<file path="src/rtl/dbus_arbiter_pkg.sv">
// Shared types for the peripheral data-bus arbiter: FSM states, the latched
// request record and a request-detect helper.
package dbus_arbiter_pkg;

    localparam int unsigned ADDR_W = 64;
    localparam int unsigned DATA_W = 64;
    localparam int unsigned TYPE_W = 3;

    typedef enum logic [1:0] {
        ARB_IDLE,
        ARB_BUSY,
        ARB_DONE
    } arb_state_t;

    typedef struct packed {
        logic [TYPE_W-1:0] load_type;
        logic [TYPE_W-1:0] store_type;
        logic [ADDR_W-1:0] addr;
        logic [DATA_W-1:0] wdata;
    } dbus_req_t;

    function automatic logic has_req(input logic [TYPE_W-1:0] load_type,
                                     input logic [TYPE_W-1:0] store_type);
        return (|load_type) | (|store_type);
    endfunction

endpackage

</file>
<file path="src/rtl/dbus_arbiter_rr_pick2.sv">
// Two-way round-robin picker: a lone requester wins, a tie goes to the
// requester that was not granted last.
module rr_pick2 (
    input  logic [1:0] req,
    input  logic       last,
    output logic       gnt,
    output logic       any
);

    assign any = |req;
    assign gnt = (req == 2'b11) ? ~last : req[1];

endmodule

</file>
<file path="src/rtl/dbus_arbiter.sv">
// Arbitrates the MEM stage (requester 0) and the debug/DMA port (requester 1)
// onto the shared peripheral bus, one valid/ready transaction at a time.
module dbus_arbiter
    import dbus_arbiter_pkg::*;
#(
    parameter int unsigned TIMEOUT = 64
) (
    input  logic                   clock,
    input  logic                   reset,
    input  logic [1:0][TYPE_W-1:0] r_load_type,
    input  logic [1:0][TYPE_W-1:0] r_store_type,
    input  logic [1:0][ADDR_W-1:0] r_addr,
    input  logic [1:0][DATA_W-1:0] r_wdata,
    output logic [1:0]             r_done,
    output logic                   r_err,
    output logic [DATA_W-1:0]      r_rdata,
    output logic                   core_stall,
    output logic                   b_valid,
    output logic [ADDR_W-1:0]      b_addr,
    output logic [DATA_W-1:0]      b_wdata,
    output logic [TYPE_W-1:0]      b_load_type,
    output logic [TYPE_W-1:0]      b_store_type,
    input  logic                   b_ready,
    input  logic [DATA_W-1:0]      b_rdata
);

    localparam int unsigned CNT_W = $clog2(TIMEOUT);
    localparam logic [CNT_W-1:0] CNT_LAST = CNT_W'(TIMEOUT - 1);

    arb_state_t        state_q, state_d;
    logic              last_q;
    logic              gnt_q;
    dbus_req_t         req_q;
    logic [CNT_W-1:0]  cnt_q;
    logic [DATA_W-1:0] rdata_q;
    logic              err_q;

    logic [1:0] req;
    logic       pick_gnt;
    logic       pick_any;

    assign req[0] = has_req(r_load_type[0], r_store_type[0]);
    assign req[1] = has_req(r_load_type[1], r_store_type[1]);

    rr_pick2 u_pick (
        .req  (req),
        .last (last_q),
        .gnt  (pick_gnt),
        .any  (pick_any)
    );

    // NOTE: b_valid and r_done decode the state register directly, so the
    // asynchronous reset drops them at once instead of at the next edge.
    always_ff @(posedge clock or posedge reset) begin
        if (reset) state_q <= ARB_IDLE;
        else       state_q <= state_d;
    end

    // NOTE: every output of this block gets a default first; a path that
    // skipped an assignment would infer a latch.
    always_comb begin
        state_d = state_q;
        b_valid = 1'b0;
        r_done  = 2'b00;
        unique case (state_q)
            ARB_IDLE: begin
                if (pick_any) state_d = ARB_BUSY;
            end
            ARB_BUSY: begin
                b_valid = 1'b1;
                if (b_ready || (cnt_q == CNT_LAST)) state_d = ARB_DONE;
            end
            ARB_DONE: begin
                r_done[gnt_q] = 1'b1;
                state_d       = ARB_IDLE;
            end
            default: state_d = ARB_IDLE;
        endcase
    end

    // Request inputs are only looked at in IDLE; after the grant the latched
    // copy drives the bus, so a withdrawn request still runs to completion.
    always_ff @(posedge clock or posedge reset) begin
        if (reset) begin
            last_q  <= 1'b1;
            gnt_q   <= 1'b0;
            req_q   <= '0;
            cnt_q   <= '0;
            rdata_q <= '0;
            err_q   <= 1'b0;
        end else begin
            unique case (state_q)
                ARB_IDLE: begin
                    if (pick_any) begin
                        gnt_q  <= pick_gnt;
                        last_q <= pick_gnt;
                        req_q  <= '{load_type:  r_load_type[pick_gnt],
                                    store_type: r_store_type[pick_gnt],
                                    addr:       r_addr[pick_gnt],
                                    wdata:      r_wdata[pick_gnt]};
                        cnt_q  <= '0;
                    end
                end
                ARB_BUSY: begin
                    if (b_ready) begin
                        rdata_q <= (|req_q.load_type) ? b_rdata : '0;
                        err_q   <= 1'b0;
                    end else if (cnt_q == CNT_LAST) begin
                        rdata_q <= '0;
                        err_q   <= 1'b1;
                    end else if (cnt_q != '1) begin
                        cnt_q <= cnt_q + CNT_W'(1);
                    end
                end
                default: ;
            endcase
        end
    end

    assign b_addr       = req_q.addr;
    assign b_wdata      = req_q.wdata;
    assign b_load_type  = req_q.load_type;
    assign b_store_type = req_q.store_type;
    assign r_rdata      = rdata_q;
    assign r_err        = err_q;
    assign core_stall   = req[0] & ~r_done[0];

endmodule
</file>
<file path="config.mk">
export PLATFORM = asap7
export DESIGN_NAME = dbus_arbiter
export DESIGN_NICKNAME = d
export VERILOG_FILES = /design/src/rtl/dbus_arbiter_pkg.sv /design/src/rtl/dbus_arbiter_rr_pick2.sv /design/src/rtl/dbus_arbiter.sv
export SDC_FILE = /design/constraint.sdc
export NUM_CORES = 1
export LEC_CHECK = 0
export ABC_CLOCK_PERIOD_IN_PS = 1620
export BUFFER_PORTS_ARGS = -buffer_cell BUFx2_ASAP7_75t_R
export CORE_ASPECT_RATIO = 0.8
export CORE_MARGIN = 1.5
export CORE_UTILIZATION = 53
export CORNER = TC
export CTS_BUF_LIST = BUFx8_ASAP7_75t_R BUFx16f_ASAP7_75t_R
export CTS_CLUSTER_DIAMETER = 40
export CTS_CLUSTER_SIZE = 20
export DETAILED_ROUTE_END_ITERATION = 8
export PLACE_DENSITY_LB_ADDON = 0.25
export SYNTH_ARGS = -nofsm -noshare
export SYNTH_HDL_FRONTEND = slang
export SYNTH_SLANG_ARGS = --single-unit
</file>
<file path="constraint.sdc">
# times in ps, capacitances in fF
create_clock -name clock -period 1620 [get_ports clock]
set_clock_uncertainty 5 [all_clocks]
set_input_delay 324 -clock clock [delete_from_list [all_inputs] [get_ports clock]]
set_output_delay 324 -clock clock [all_outputs]
set_load 5 [all_outputs]
</file>
==> results of run 1 <==
logic make-up (layout without fill, tap and decap cells):
| family | Yosys count | after routing | synth area share, % |
|---|---|---|---|
| AOI/OAI and AO/OA | 353 | 353 | 26.0 |
| buffers and inverters | 289 | 771 | 10.3 |
| DFF | 209 | 209 | 51.2 |
| other | 1 | 209 | 0.0282 |
| and+or+nand+nor | 218 | 218 | 12.5 |
layer usage:
| layer | vias to the layer above | share of wire [%] | routed length (µm) | GRT usage, % |
|---|---|---|---|---|
| M1 | 4670 | - | - | - |
| M5 | 4 | 11 | 507 | 8.06 |
| M3 | 1362 | 41 | 1900 | 22.6 |
| M4 | 373 | 20 | 942 | 9.06 |
| M2 | 6671 | 28 | 1320 | 26.7 |
| M6 | 0 | 0.17 | 8 | 0.230 |
| M7 | - | 0 | 0 | 0 |
metrics by stage:
stage	worst slack (ps)	util [%]	total power, W	hold WS, ps
after floorplan	497	-	0.000751	52.6
after global placement	828	69.5	0.000872	54.3
after detailed placement	831	69.5	0.000877	56.3
after CTS	830	70.6	0.000955	55.8
after global routing	825	70.9	0.000983	56.9
final	829	70.9	0.000953	55.6
critical path, delay by kind of cell:
kind                   cells  cell delay (ps)
AND/OR/NAND/NOR            3               88
buffers and inverters      2               48
final cells by class:
cell class / instances / share of cell area, %
Clock buffer: 15 / 1.29
Clock inverter: 1 / 0.157
Inverter: 208 / 4.48
Multi-Input combinational cell: 571 / 29.2
Sequential cell: 209 / 38.8
Tap cell: 112 / 1.60
Tie cell: 209 / 4.48
Timing Repair Buffer: 547 / 20.0
sequential cells by signal, summed over array words and instances (netlist names):
register / flops
b_load_type: 3
gnt_q: 1
r_err: 1
state_q: 2
b_wdata: 64
b_addr: 64
cnt_q: 6
r_rdata: 64
b_store_type: 3
last_q: 1
synthesized netlist by cell type (5+ instances only):
master,n
AND2x2,128
AND3x1,66
AO21x1,143
AO21x2,50
AO221x1,6
BUFx2,56
BUFx3,14
BUFx6f,9
DFFASRHQNx1,209
INVx1,207
OA21x2,9
OA22x2,128
OAI21x1,7
OR2x2,5
power by group:
| part | internal, W | switching, W |
|---|---|---|
| registers | 0.000262 | 0.0000235 |
| logic | 0.000245 | 0.000342 |
| clock network | 0.0000326 | 0.0000473 |
worst max-delay path by stage:
stage / startpoint / endpoint / cells after the start
6_report: r_load_type[0] / core_stall / 5
5_1_grt: r_load_type[0] / core_stall / 5
4_1_cts: r_load_type[0] / core_stall / 5
3_5_place_dp: r_load_type[0] / core_stall / 5
3_3_place_gp: r_load_type[0] / core_stall / 5
2_1_floorplan: reset / last_q / 1
layout by cell type (no fill, tap or decap), drive strengths merged:
master and n:
BUF 562, DFFASRHQN 209, TIEHI 209, INV 208
AO21 193, AND2 128, OA22 128, AND3 66
OA21 9, OAI21 7, AO221 6, OR2 5
NOR2 5, OR4 4, AOI21 4, AOI22 4
OR3 4, NAND2 4, OAI22 2, NOR3 1
OR5 1, CKINVDC 1
==> flow_metrics.tcl, run 1 <==
set metrics [dict create \
    critical_path_peak_fanout 4 \
    final-instance-count-excl-fill 1872 \
    route.detailed.vias_per_inst 6.99 \
    p_per_area_nw_per_um2 4670 \
    worst-slew-pin-transition_ps 262 \
    drive_above_1_share_pct 50.5 \
    ys.warnings.count 1 \
    critical_path.cell_chain "BUFx2 > OR4x1 > NOR2x1 > NOR2x1 > BUFx2" \
    whs_endpoint "gnt_q" \
    num_antenna_cells 0 \
    core-area_um2 288 \
    cts.sinks 209 \
    timing.critical_path.slowest_stage_cell "OR4x1" \
    drt-initial-drc-count 368 \
    io_pins 538 \
    clock_path_buffers 3 \
    place_hpwl_um 3540 \
    clk_root_buffer_cell "BUFx8" \
    setup_viol 0 \
    fillers 1524 \
    maxCapViolations 0 \
    synth.distinct_cells 28 \
    rr_worst_depth 7 \
    worstSetupPathType "primary input to output port" \
    drt-wirelength-per-cell_um 2.50 \
    hold-path-cell-count 1 \
    nNetsFinal 2095 \
    cell_area_after_synthesis_um2 155 \
    grt_first_pass_wirelength_um 6800 \
    vias 13100 \
    remaining_design_rule_violation_count 0 \
    multiInputGateArea_um2 59.6 \
    grt_max_degree 194 \
    die_width_um 22.1 \
    final-hold-violation-count 0 \
    post_cts_setup_bufs 0 \
    synth_ff_type "DFFASRHQNx1" \
    totalWireLength_um 4670 \
    globalRoute.totalOverflow 0 \
    p_leak_nw 139 \
    port-buffer-count 537 \
    dieHeight_um 18.3 \
    initial_core_util_pct 53.7 \
    slew_viol_final 0 \
    tritoncts_clock_tree "done" \
    worst_ir_drop_vdd_mv 2.05 \
    max_freq_ghz 1.26 \
    max_stage_delay_ps 43 \
    clkSlewWorstSetupHoldPaths_ps 23 \
    seq_area_um2 79.2 \
    detailedRoute.firstPassIterationCount 4 \
    slew_headroom_pct 18.0 \
    hold_class "flip-flop to flip-flop" \
    clk-insertion-delay-late_ps 80 \
    startpoint_type "primary input" \
    wp_data_arrival_ps 462 \
    cts_inserted_buffers 14 \
    hold_buffers 0 \
    yosys.area.top_type "DFFASRHQNx1" \
    cts_max_level 1 \
    type_of_element_capturing_the_critical_path "output port" \
    setup_tns_ps 0 \
    worstReg2RegEnd "r_rdata[12]" \
    rsz0062_at_grt "no" \
    netlist_top_cells_area "DFFASRHQNx1, OA22x2, AO21x1" \
    placedInstanceArea_um2 200 \
    cts_resized 0 \
    postSynthRegisterBits 209 \
    drt.antenna.violating_nets 0 \
    post-route-cell-area_um2 204 \
    post_synthesis_async_set_or_reset_flop_share_pct 100 \
    floorplan_die_area_um2 404 \
    run_status "completed" \
    final.min_clock_period_ps 791 \
    finalCritPeriodShare_pct 48.8 \
    netlist.area_leader.share_pct 51.2 \
    synth_sequential_area_ratio_pct 51.2 \
    track_usage_pct 13.2 \
    fp-row-count 56 \
    r2r_slack_ps 1111 \
    areaGrowthSynthToFinish_pct 31.9 \
    synth.avg_cell_area_um2 0.145 \
    post_synth_inst_count 1070 \
    placed_cells_incl_taps 1854 \
    first_global_vias 12000 \
    r2r_start "cnt_q[0]" \
    place_congestion 0.582 \
    holdCritStartpoint "gnt_q" \
    timing.critical_path.required_ps 1291 \
]
No activity file was read; power rests on OpenSTA's default activity.
==> run 2, diff against run 1 <==
--- a/config.mk
+++ b/config.mk
@@ -5,11 +5,11 @@
 export SDC_FILE = /design/constraint.sdc
 export NUM_CORES = 1
 export LEC_CHECK = 0
-export ABC_CLOCK_PERIOD_IN_PS = 1620
+export ABC_CLOCK_PERIOD_IN_PS = 800
 export BUFFER_PORTS_ARGS = -buffer_cell BUFx2_ASAP7_75t_R
 export CORE_ASPECT_RATIO = 0.8
 export CORE_MARGIN = 1.5
-export CORE_UTILIZATION = 53
+export CORE_UTILIZATION = 49
 export CORNER = TC
 export CTS_BUF_LIST = BUFx8_ASAP7_75t_R BUFx16f_ASAP7_75t_R
 export CTS_CLUSTER_DIAMETER = 40
==> constraint.sdc (replaced) <==
# times in ps, capacitances in fF
create_clock -name clock -period 800 [get_ports clock]
set_clock_uncertainty 5 [all_clocks]
set_input_delay 160 -clock clock [delete_from_list [all_inputs] [get_ports clock]]
set_output_delay 160 -clock clock [all_outputs]
set_load 5 [all_outputs]
==> run 2 against run 1 <==
- clock-buffer cell count stayed put
- global-route usage is 0.62 points lower
- wire length is 1.5% higher
- register-to-register slack worse by 720 ps
- combinational power is 100% higher
- design area hardly changed
- sequential share of layout area hardly changed
- critical path depth stayed put
- power is 100% higher
- sequential power is 100% higher
- largest power group unchanged
- highest routed layer is now M7
==> flow_metrics.tcl, run 2 (synthesis gave the netlist of run 1 again) <==
set metrics [dict create \
    run_status "completed" \
    wl_m3_um 1970 \
    hold-path-cell-count 1 \
    rsz0062_at_grt "no" \
    drt.antenna.violating_nets 0 \
    worstSetupPathType "primary input to output port" \
    placed_cells_incl_taps 1861 \
    max_stage_delay_ps 43 \
    wp_data_arrival_ps 296 \
    seq_power_share_pct 29.9 \
    grt_max_degree 130 \
    dieHeight_um 18.9 \
    final_power_w 0.00193 \
    track_usage_pct 12.6 \
    vias 13100 \
    initial_core_util_pct 49.9 \
    drt-wirelength-per-cell_um 2.53 \
    max_freq_ghz 2.17 \
    remaining_design_rule_violation_count 0 \
    slew_viol_final 0 \
    setup_tns_ps 0 \
    type_of_element_capturing_the_critical_path "output port" \
    core-area_um2 310 \
    detailedRoute.firstPassIterationCount 5 \
    power.share.combinational_pct 61.7 \
    worst_ir_drop_vdd_mv 4.79 \
    final_cell_mix "BUFx2, DFFASRHQNx1, TIEHIx1" \
    startpoint_type "primary input" \
    finalCritPeriodShare_pct 57.6 \
    final.min_clock_period_ps 461 \
    globalRoute.totalOverflow 0 \
    finish.utilization_pct 65.8 \
    place_hpwl_um 3570 \
    setup_viol 0 \
    nNetsFinal 2097 \
    timing.critical_path.slowest_stage_cell "OR4x1" \
    drt-initial-drc-count 352 \
    io_pins 538 \
    internal_power_w 0.00109 \
    floorplan_die_area_um2 432 \
    route.detailed.vias_per_inst 6.99 \
    cts_resized 0 \
    post_cts_setup_bufs 0 \
    num_antenna_cells 0 \
    totalWireLength_um 4740 \
    areaGrowthSynthToFinish_pct 32.0 \
    final-instance-count-excl-fill 1878 \
    cts_max_level 1 \
    p_leak_nw 139 \
    rr_worst_depth 5 \
    maxCapViolations 0 \
    drive_above_1_share_pct 50.6 \
    pwr-share-clk_pct 8.4 \
    most_common_cell_after_layout_fill_and_taps_aside "BUFx2" \
    clkSlewWorstSetupHoldPaths_ps 22 \
    fp-row-count 58 \
    first_global_vias 11900 \
    worst-slew-pin-transition_ps 318 \
    die_width_um 22.9 \
    cts.sinks 209 \
    grt_first_pass_wirelength_um 7000 \
    final-hold-violation-count 0 \
    critical_path_peak_fanout 4 \
    critical_path.cell_chain "BUFx2 > OR4x1 > NOR2x1 > NOR2x1 > BUFx2" \
    slew_headroom_pct 0.559 \
    cts_inserted_buffers 14 \
    wl_m4_um 907 \
    clock_path_buffers 3 \
    clk-insertion-delay-late_ps 80 \
    hold_buffers 0 \
    net_sw_power_w 0.000840 \
    p_per_area_nw_per_um2 9460 \
    fillers 1729 \
    wirelength_m2_um 1350 \
    timing.critical_path.required_ps 635 \
    clk_root_buffer_cell "BUFx8" \
    switching_power_as_a_share_of_total_power_pct 43.4 \
    tritoncts_clock_tree "done" \
    hold_class "flip-flop to flip-flop" \
    place_congestion 0.581 \
    port-buffer-count 537 \
]
## run 2: cell count changes in the layout (fill, tap and decap cells not counted)
| cell | before | now |
|---|---|---|
| BUFx6f | 0 | 3 |
| BUFx24 | 2 | 1 |
| INVx4 | 1 | 0 |
| INVx5 | 0 | 1 |
## run 2: layout make-up
type | instances | area [µm²] | share of cell area, %
Clock buffer | 15 | 2.62 | 1.28
Clock inverter | 1 | 0.321 | 0.157
Inverter | 208 | 9.17 | 4.49
Multi-Input combinational cell | 571 | 59.6 | 29.2
Sequential cell | 209 | 79.2 | 38.8
Tap cell | 116 | 3.38 | 1.66
Tie cell | 209 | 9.14 | 4.47
Timing Repair Buffer | 549 | 40.8 | 20.0
## run 2: metal layers
layer	GRT usage, %	part of all wire, %	up-vias
M1	-	-	4674
M2	24.6	28	6765
M3	21.7	41	1289
M4	9.25	19	396
M5	7.82	11	6
M6	0	0	4
M7	0	0.042	-
## run 2: final timing paths
path	startpoint	to	slack [ps]
max	r_load_type[0]	core_stall	339
min	cnt_q[4]	cnt_q[4]	55
max reg2reg	state_q[0]	b_wdata[16]	390
min reg2reg	cnt_q[4]	cnt_q[4]	55
max in group asynchronous	reset	b_wdata[63]	510
min in group asynchronous	reset	b_wdata[20]	81
## run 2: power groups by stage
stage / logic (W) / registers, W / clock network, W
floorplan: 0.000936 / 0.000583 / 0
finish: 0.00119 / 0.000578 / 0.000162
global placement: 0.00118 / 0.000586 / 0
global route: 0.00124 / 0.000585 / 0.000172
CTS: 0.00119 / 0.000579 / 0.000163
detailed placement: 0.00119 / 0.000589 / 0
## run 2: through the flow
| step | hold WS [ps] | area [µm²] | worst slack [ps] |
|---|---|---|---|
| 4_1_cts | 55.7 | 204 | 339 |
| 5_1_grt | 58.3 | 204 | 337 |
| 6_report | 55.2 | 204 | 339 |
| 2_1_floorplan | 52.6 | 164 | 237 |
| 3_3_place_gp | 55.2 | 201 | 305 |
| 3_5_place_dp | 55.7 | 201 | 302 |
## run 2: critical path: cells and delay by family
family | cells | cell delay (ps)
AND/OR/NAND/NOR | 3 | 87
buffers and inverters | 2 | 48
==> run 3, diff against run 2 <==
--- a/config.mk
+++ b/config.mk
@@ -5,11 +5,12 @@
 export SDC_FILE = /design/constraint.sdc
 export NUM_CORES = 1
 export LEC_CHECK = 0
-export ABC_CLOCK_PERIOD_IN_PS = 800
+export ABC_AREA = 1
+export ABC_CLOCK_PERIOD_IN_PS = 422
 export BUFFER_PORTS_ARGS = -buffer_cell BUFx2_ASAP7_75t_R
 export CORE_ASPECT_RATIO = 0.8
 export CORE_MARGIN = 1.5
-export CORE_UTILIZATION = 49
+export CORE_UTILIZATION = 47
 export CORNER = TC
 export CTS_BUF_LIST = BUFx8_ASAP7_75t_R BUFx16f_ASAP7_75t_R
 export CTS_CLUSTER_DIAMETER = 40
==> constraint.sdc (replaced) <==
# times in ps, capacitances in fF
create_clock -name clock -period 422 [get_ports clock]
set_clock_uncertainty 5 [all_clocks]
set_input_delay 84.4 -clock clock [delete_from_list [all_inputs] [get_ports clock]]
set_output_delay 84.4 -clock clock [all_outputs]
set_load 5 [all_outputs]
==> run 3 against run 2 <==
- the flow now finishes with violations (max-slew violations)
- sequential power increased by 97%
- die area increased by 26%
- register-to-register slack got worse by 360 ps
- setup slack got worse by 310 ps
- largest power group unchanged
==> flow_metrics.tcl, run 3 <==
set metrics [dict create \
    run_status "complete, but fails checks" \
    violations "max-slew violations" \
    hold-path-cell-count 3 \
    critical_path_peak_fanout 121 \
    fp-row-count 66 \
    grtUsagem2_pct 24.0 \
    wp_data_arrival_ps 448 \
    startpoint "state_q[0]" \
    p_leak_nw 166 \
    worst_ir_drop_vdd_mv 7.57 \
    holdCritStartpoint "b_rdata[41]" \
    critical_path.cell_chain "AND2x2 > OAI21x1 > BUFx24 > AND2x2 > AOI21x1" \
    drt.antenna.violating_nets 0 \
    route.detailed.vias_per_inst 6.39 \
    max_stage_delay_ps 73 \
    p_per_area_nw_per_um2 16900 \
    cell_area_after_synthesis_um2 195 \
    m4_usage_pct 5.78 \
    first_global_vias 14500 \
    clock_path_buffers 3 \
    nNetsFinal 2604 \
    areaGrowthSynthToFinish_pct 27.2 \
    use_m3_pct 20.9 \
    placedInstanceArea_um2 242 \
    setup_viol 0 \
    post-route-cell-area_um2 248 \
    rr_worst_depth 5 \
    remaining_design_rule_violation_count 0 \
    track_usage_pct 11.5 \
    slew_headroom_pct -4.71 \
    yosys.area.top_type "DFFASRHQNx1" \
    core-area_um2 405 \
    detailedRoute.firstPassIterationCount 4 \
    r2r_start "state_q[0]" \
    wirelength_m2_um 1690 \
    grt_max_degree 136 \
    slew_viol_final 46 \
    cts_resized 0 \
    setup_tns_ps 0 \
    critical_path.most_common_cell "AND2x2" \
    hold_buffers 0 \
    startpoint_type "flip-flop" \
    clk-insertion-delay-late_ps 82 \
    netlist_top_cells_area "DFFASRHQNx1, AOI21x1, NAND2x1" \
    synth_sequential_area_ratio_pct 40.7 \
    maxCapViolations 0 \
    netlist.area_leader.share_pct 40.7 \
    worstReg2RegEnd "b_wdata[2]" \
    post_cts_setup_bufs 0 \
    tritoncts_clock_tree "done" \
    timing.critical_path.depth 5 \
    place_hpwl_um 4160 \
    critical_path_buf_inv_count 1 \
    synth.distinct_cells 21 \
    most_common_cell_after_layout_fill_and_taps_aside "BUFx2" \
    vias 15300 \
    hold_class "primary input to flip-flop" \
    initial_core_util_pct 48.1 \
    die_width_um 25.8 \
    fillers 2244 \
    cts_inserted_buffers 14 \
    rsz0062_at_grt "no" \
    type_of_element_capturing_the_critical_path "flip-flop" \
    timing.critical_path.slowest_stage_cell "DFFASRHQNx1" \
    place_congestion 0.592 \
    wl_m3_um 2350 \
    cts_max_level 1 \
    wl_m4_um 740 \
    max_freq_ghz 2.54 \
    final_cell_mix "BUFx2, INVx1, NAND2x1" \
    whs_endpoint "r_rdata[41]" \
    finalCritPeriodShare_pct 93.4 \
    final_power_w 0.00418 \
    clkSlewWorstSetupHoldPaths_ps 22 \
    drt-initial-drc-count 335 \
    drive_above_1_share_pct 31.7 \
    floorplan_die_area_um2 546 \
    grt.busiest_layer "M2" \
    postSynthRegisterBits 209 \
    num_antenna_cells 0 \
    post_synth_inst_count 1582 \
    critPathTopFamily "simple AND/OR/NAND/NOR gates" \
    synth.top_cells.by_count "INVx1, NAND2x1, AOI21x1" \
    io_pins 538 \
    dieHeight_um 21.2 \
    synth_ff_type "DFFASRHQNx1" \
    cts.sinks 209 \
    worstSetupPathType "flip-flop to flip-flop" \
    synth.avg_cell_area_um2 0.123 \
    globalRoute.totalOverflow 0 \
    grt_first_pass_wirelength_um 8110 \
    worst-slew-pin-transition_ps 335 \
    final-hold-violation-count 0 \
    final.min_clock_period_ps 394 \
    hold_slack_ps 16.8 \
    r2r_slack_ps 28 \
    post_synthesis_async_set_or_reset_flop_share_pct 100 \
    drt-wirelength-per-cell_um 2.22 \
    port-buffer-count 537 \
    totalWireLength_um 5320 \
    ys.warnings.count 1 \
    clk_root_buffer_cell "BUFx8" \
    synthMostInstantiatedCell "INVx1" \
    timing.critical_path.required_ps 476 \
]
-- run 3: per-stage QoR --
| step | std cells | util, % | setup slack (ps) |
|---|---|---|---|
| 2_1_floorplan | 1790 | - | 65.7 |
| 3_5_place_dp | 2384 | 59.8 | 72.2 |
| 6_report | 2401 | 61.1 | 27.7 |
| 3_3_place_gp | 2384 | 59.8 | 78.9 |
| 4_1_cts | 2400 | 61.0 | 79.5 |
| 5_1_grt | 2401 | 61.1 | 60.5 |
-- run 3: cell type report --
cell class / instances / area [µm²] / area share, %
tie: 209 / 9.14 / 3.69
multi-input combinational: 927 / 92.2 / 37.2
timing repair buffer: 557 / 43.0 / 17.4
clock inverter: 1 / 0.321 / 0.130
tap: 132 / 3.85 / 1.55
inverter: 351 / 15.5 / 6.24
clock buffer: 15 / 4.37 / 1.77
sequential: 209 / 79.2 / 32.0
-- run 3: worst max-delay path by stage --
stage | slack [ps] | end
5_1_grt | 61 | b_wdata[55]
6_report | 28 | b_wdata[2]
3_5_place_dp | 72 | b_wdata[56]
4_1_cts | 80 | core_stall
2_1_floorplan | 66 | last_q
3_3_place_gp | 79 | gnt_q
-- run 3: worst reg2reg max path, delay by kind of cell (launching register included) --
| kind | cells | stage delay, ps |
|---|---|---|
| DFF | 1 | 73 |
| buffers and inverters | 1 | 42 |
| AOI/OAI and AO/OA | 2 | 43 |
| and+or+nand+nor | 2 | 209 |
-- run 3: logic make-up (layout without fill, tap and decap cells) --
| family | after synthesis | count (layout) | share of synthesized area, % |
|---|---|---|---|
| and+or+nand+nor | 578 | 578 | 26.5 |
| other | 1 | 209 | 0.0225 |
| DFF | 209 | 209 | 40.7 |
| buffers and inverters | 445 | 924 | 11.9 |
| AOI/OAI and AO/OA | 348 | 348 | 20.8 |
| xor gates and xnor gates | 1 | 1 | 0.0824 |
-- run 3: layer usage --
layer	vias up	share of wire, %
M4	406	14
M3	1144	44
M1	5824	-
M2	7965	32
M6	0	0
M5	0	10
M7	-	0
-- run 3: report_power, final --
part	internal [W]	switching, W
combinational	0.000948	0.00166
clock	0.000222	0.000208
sequential	0.00100	0.000139
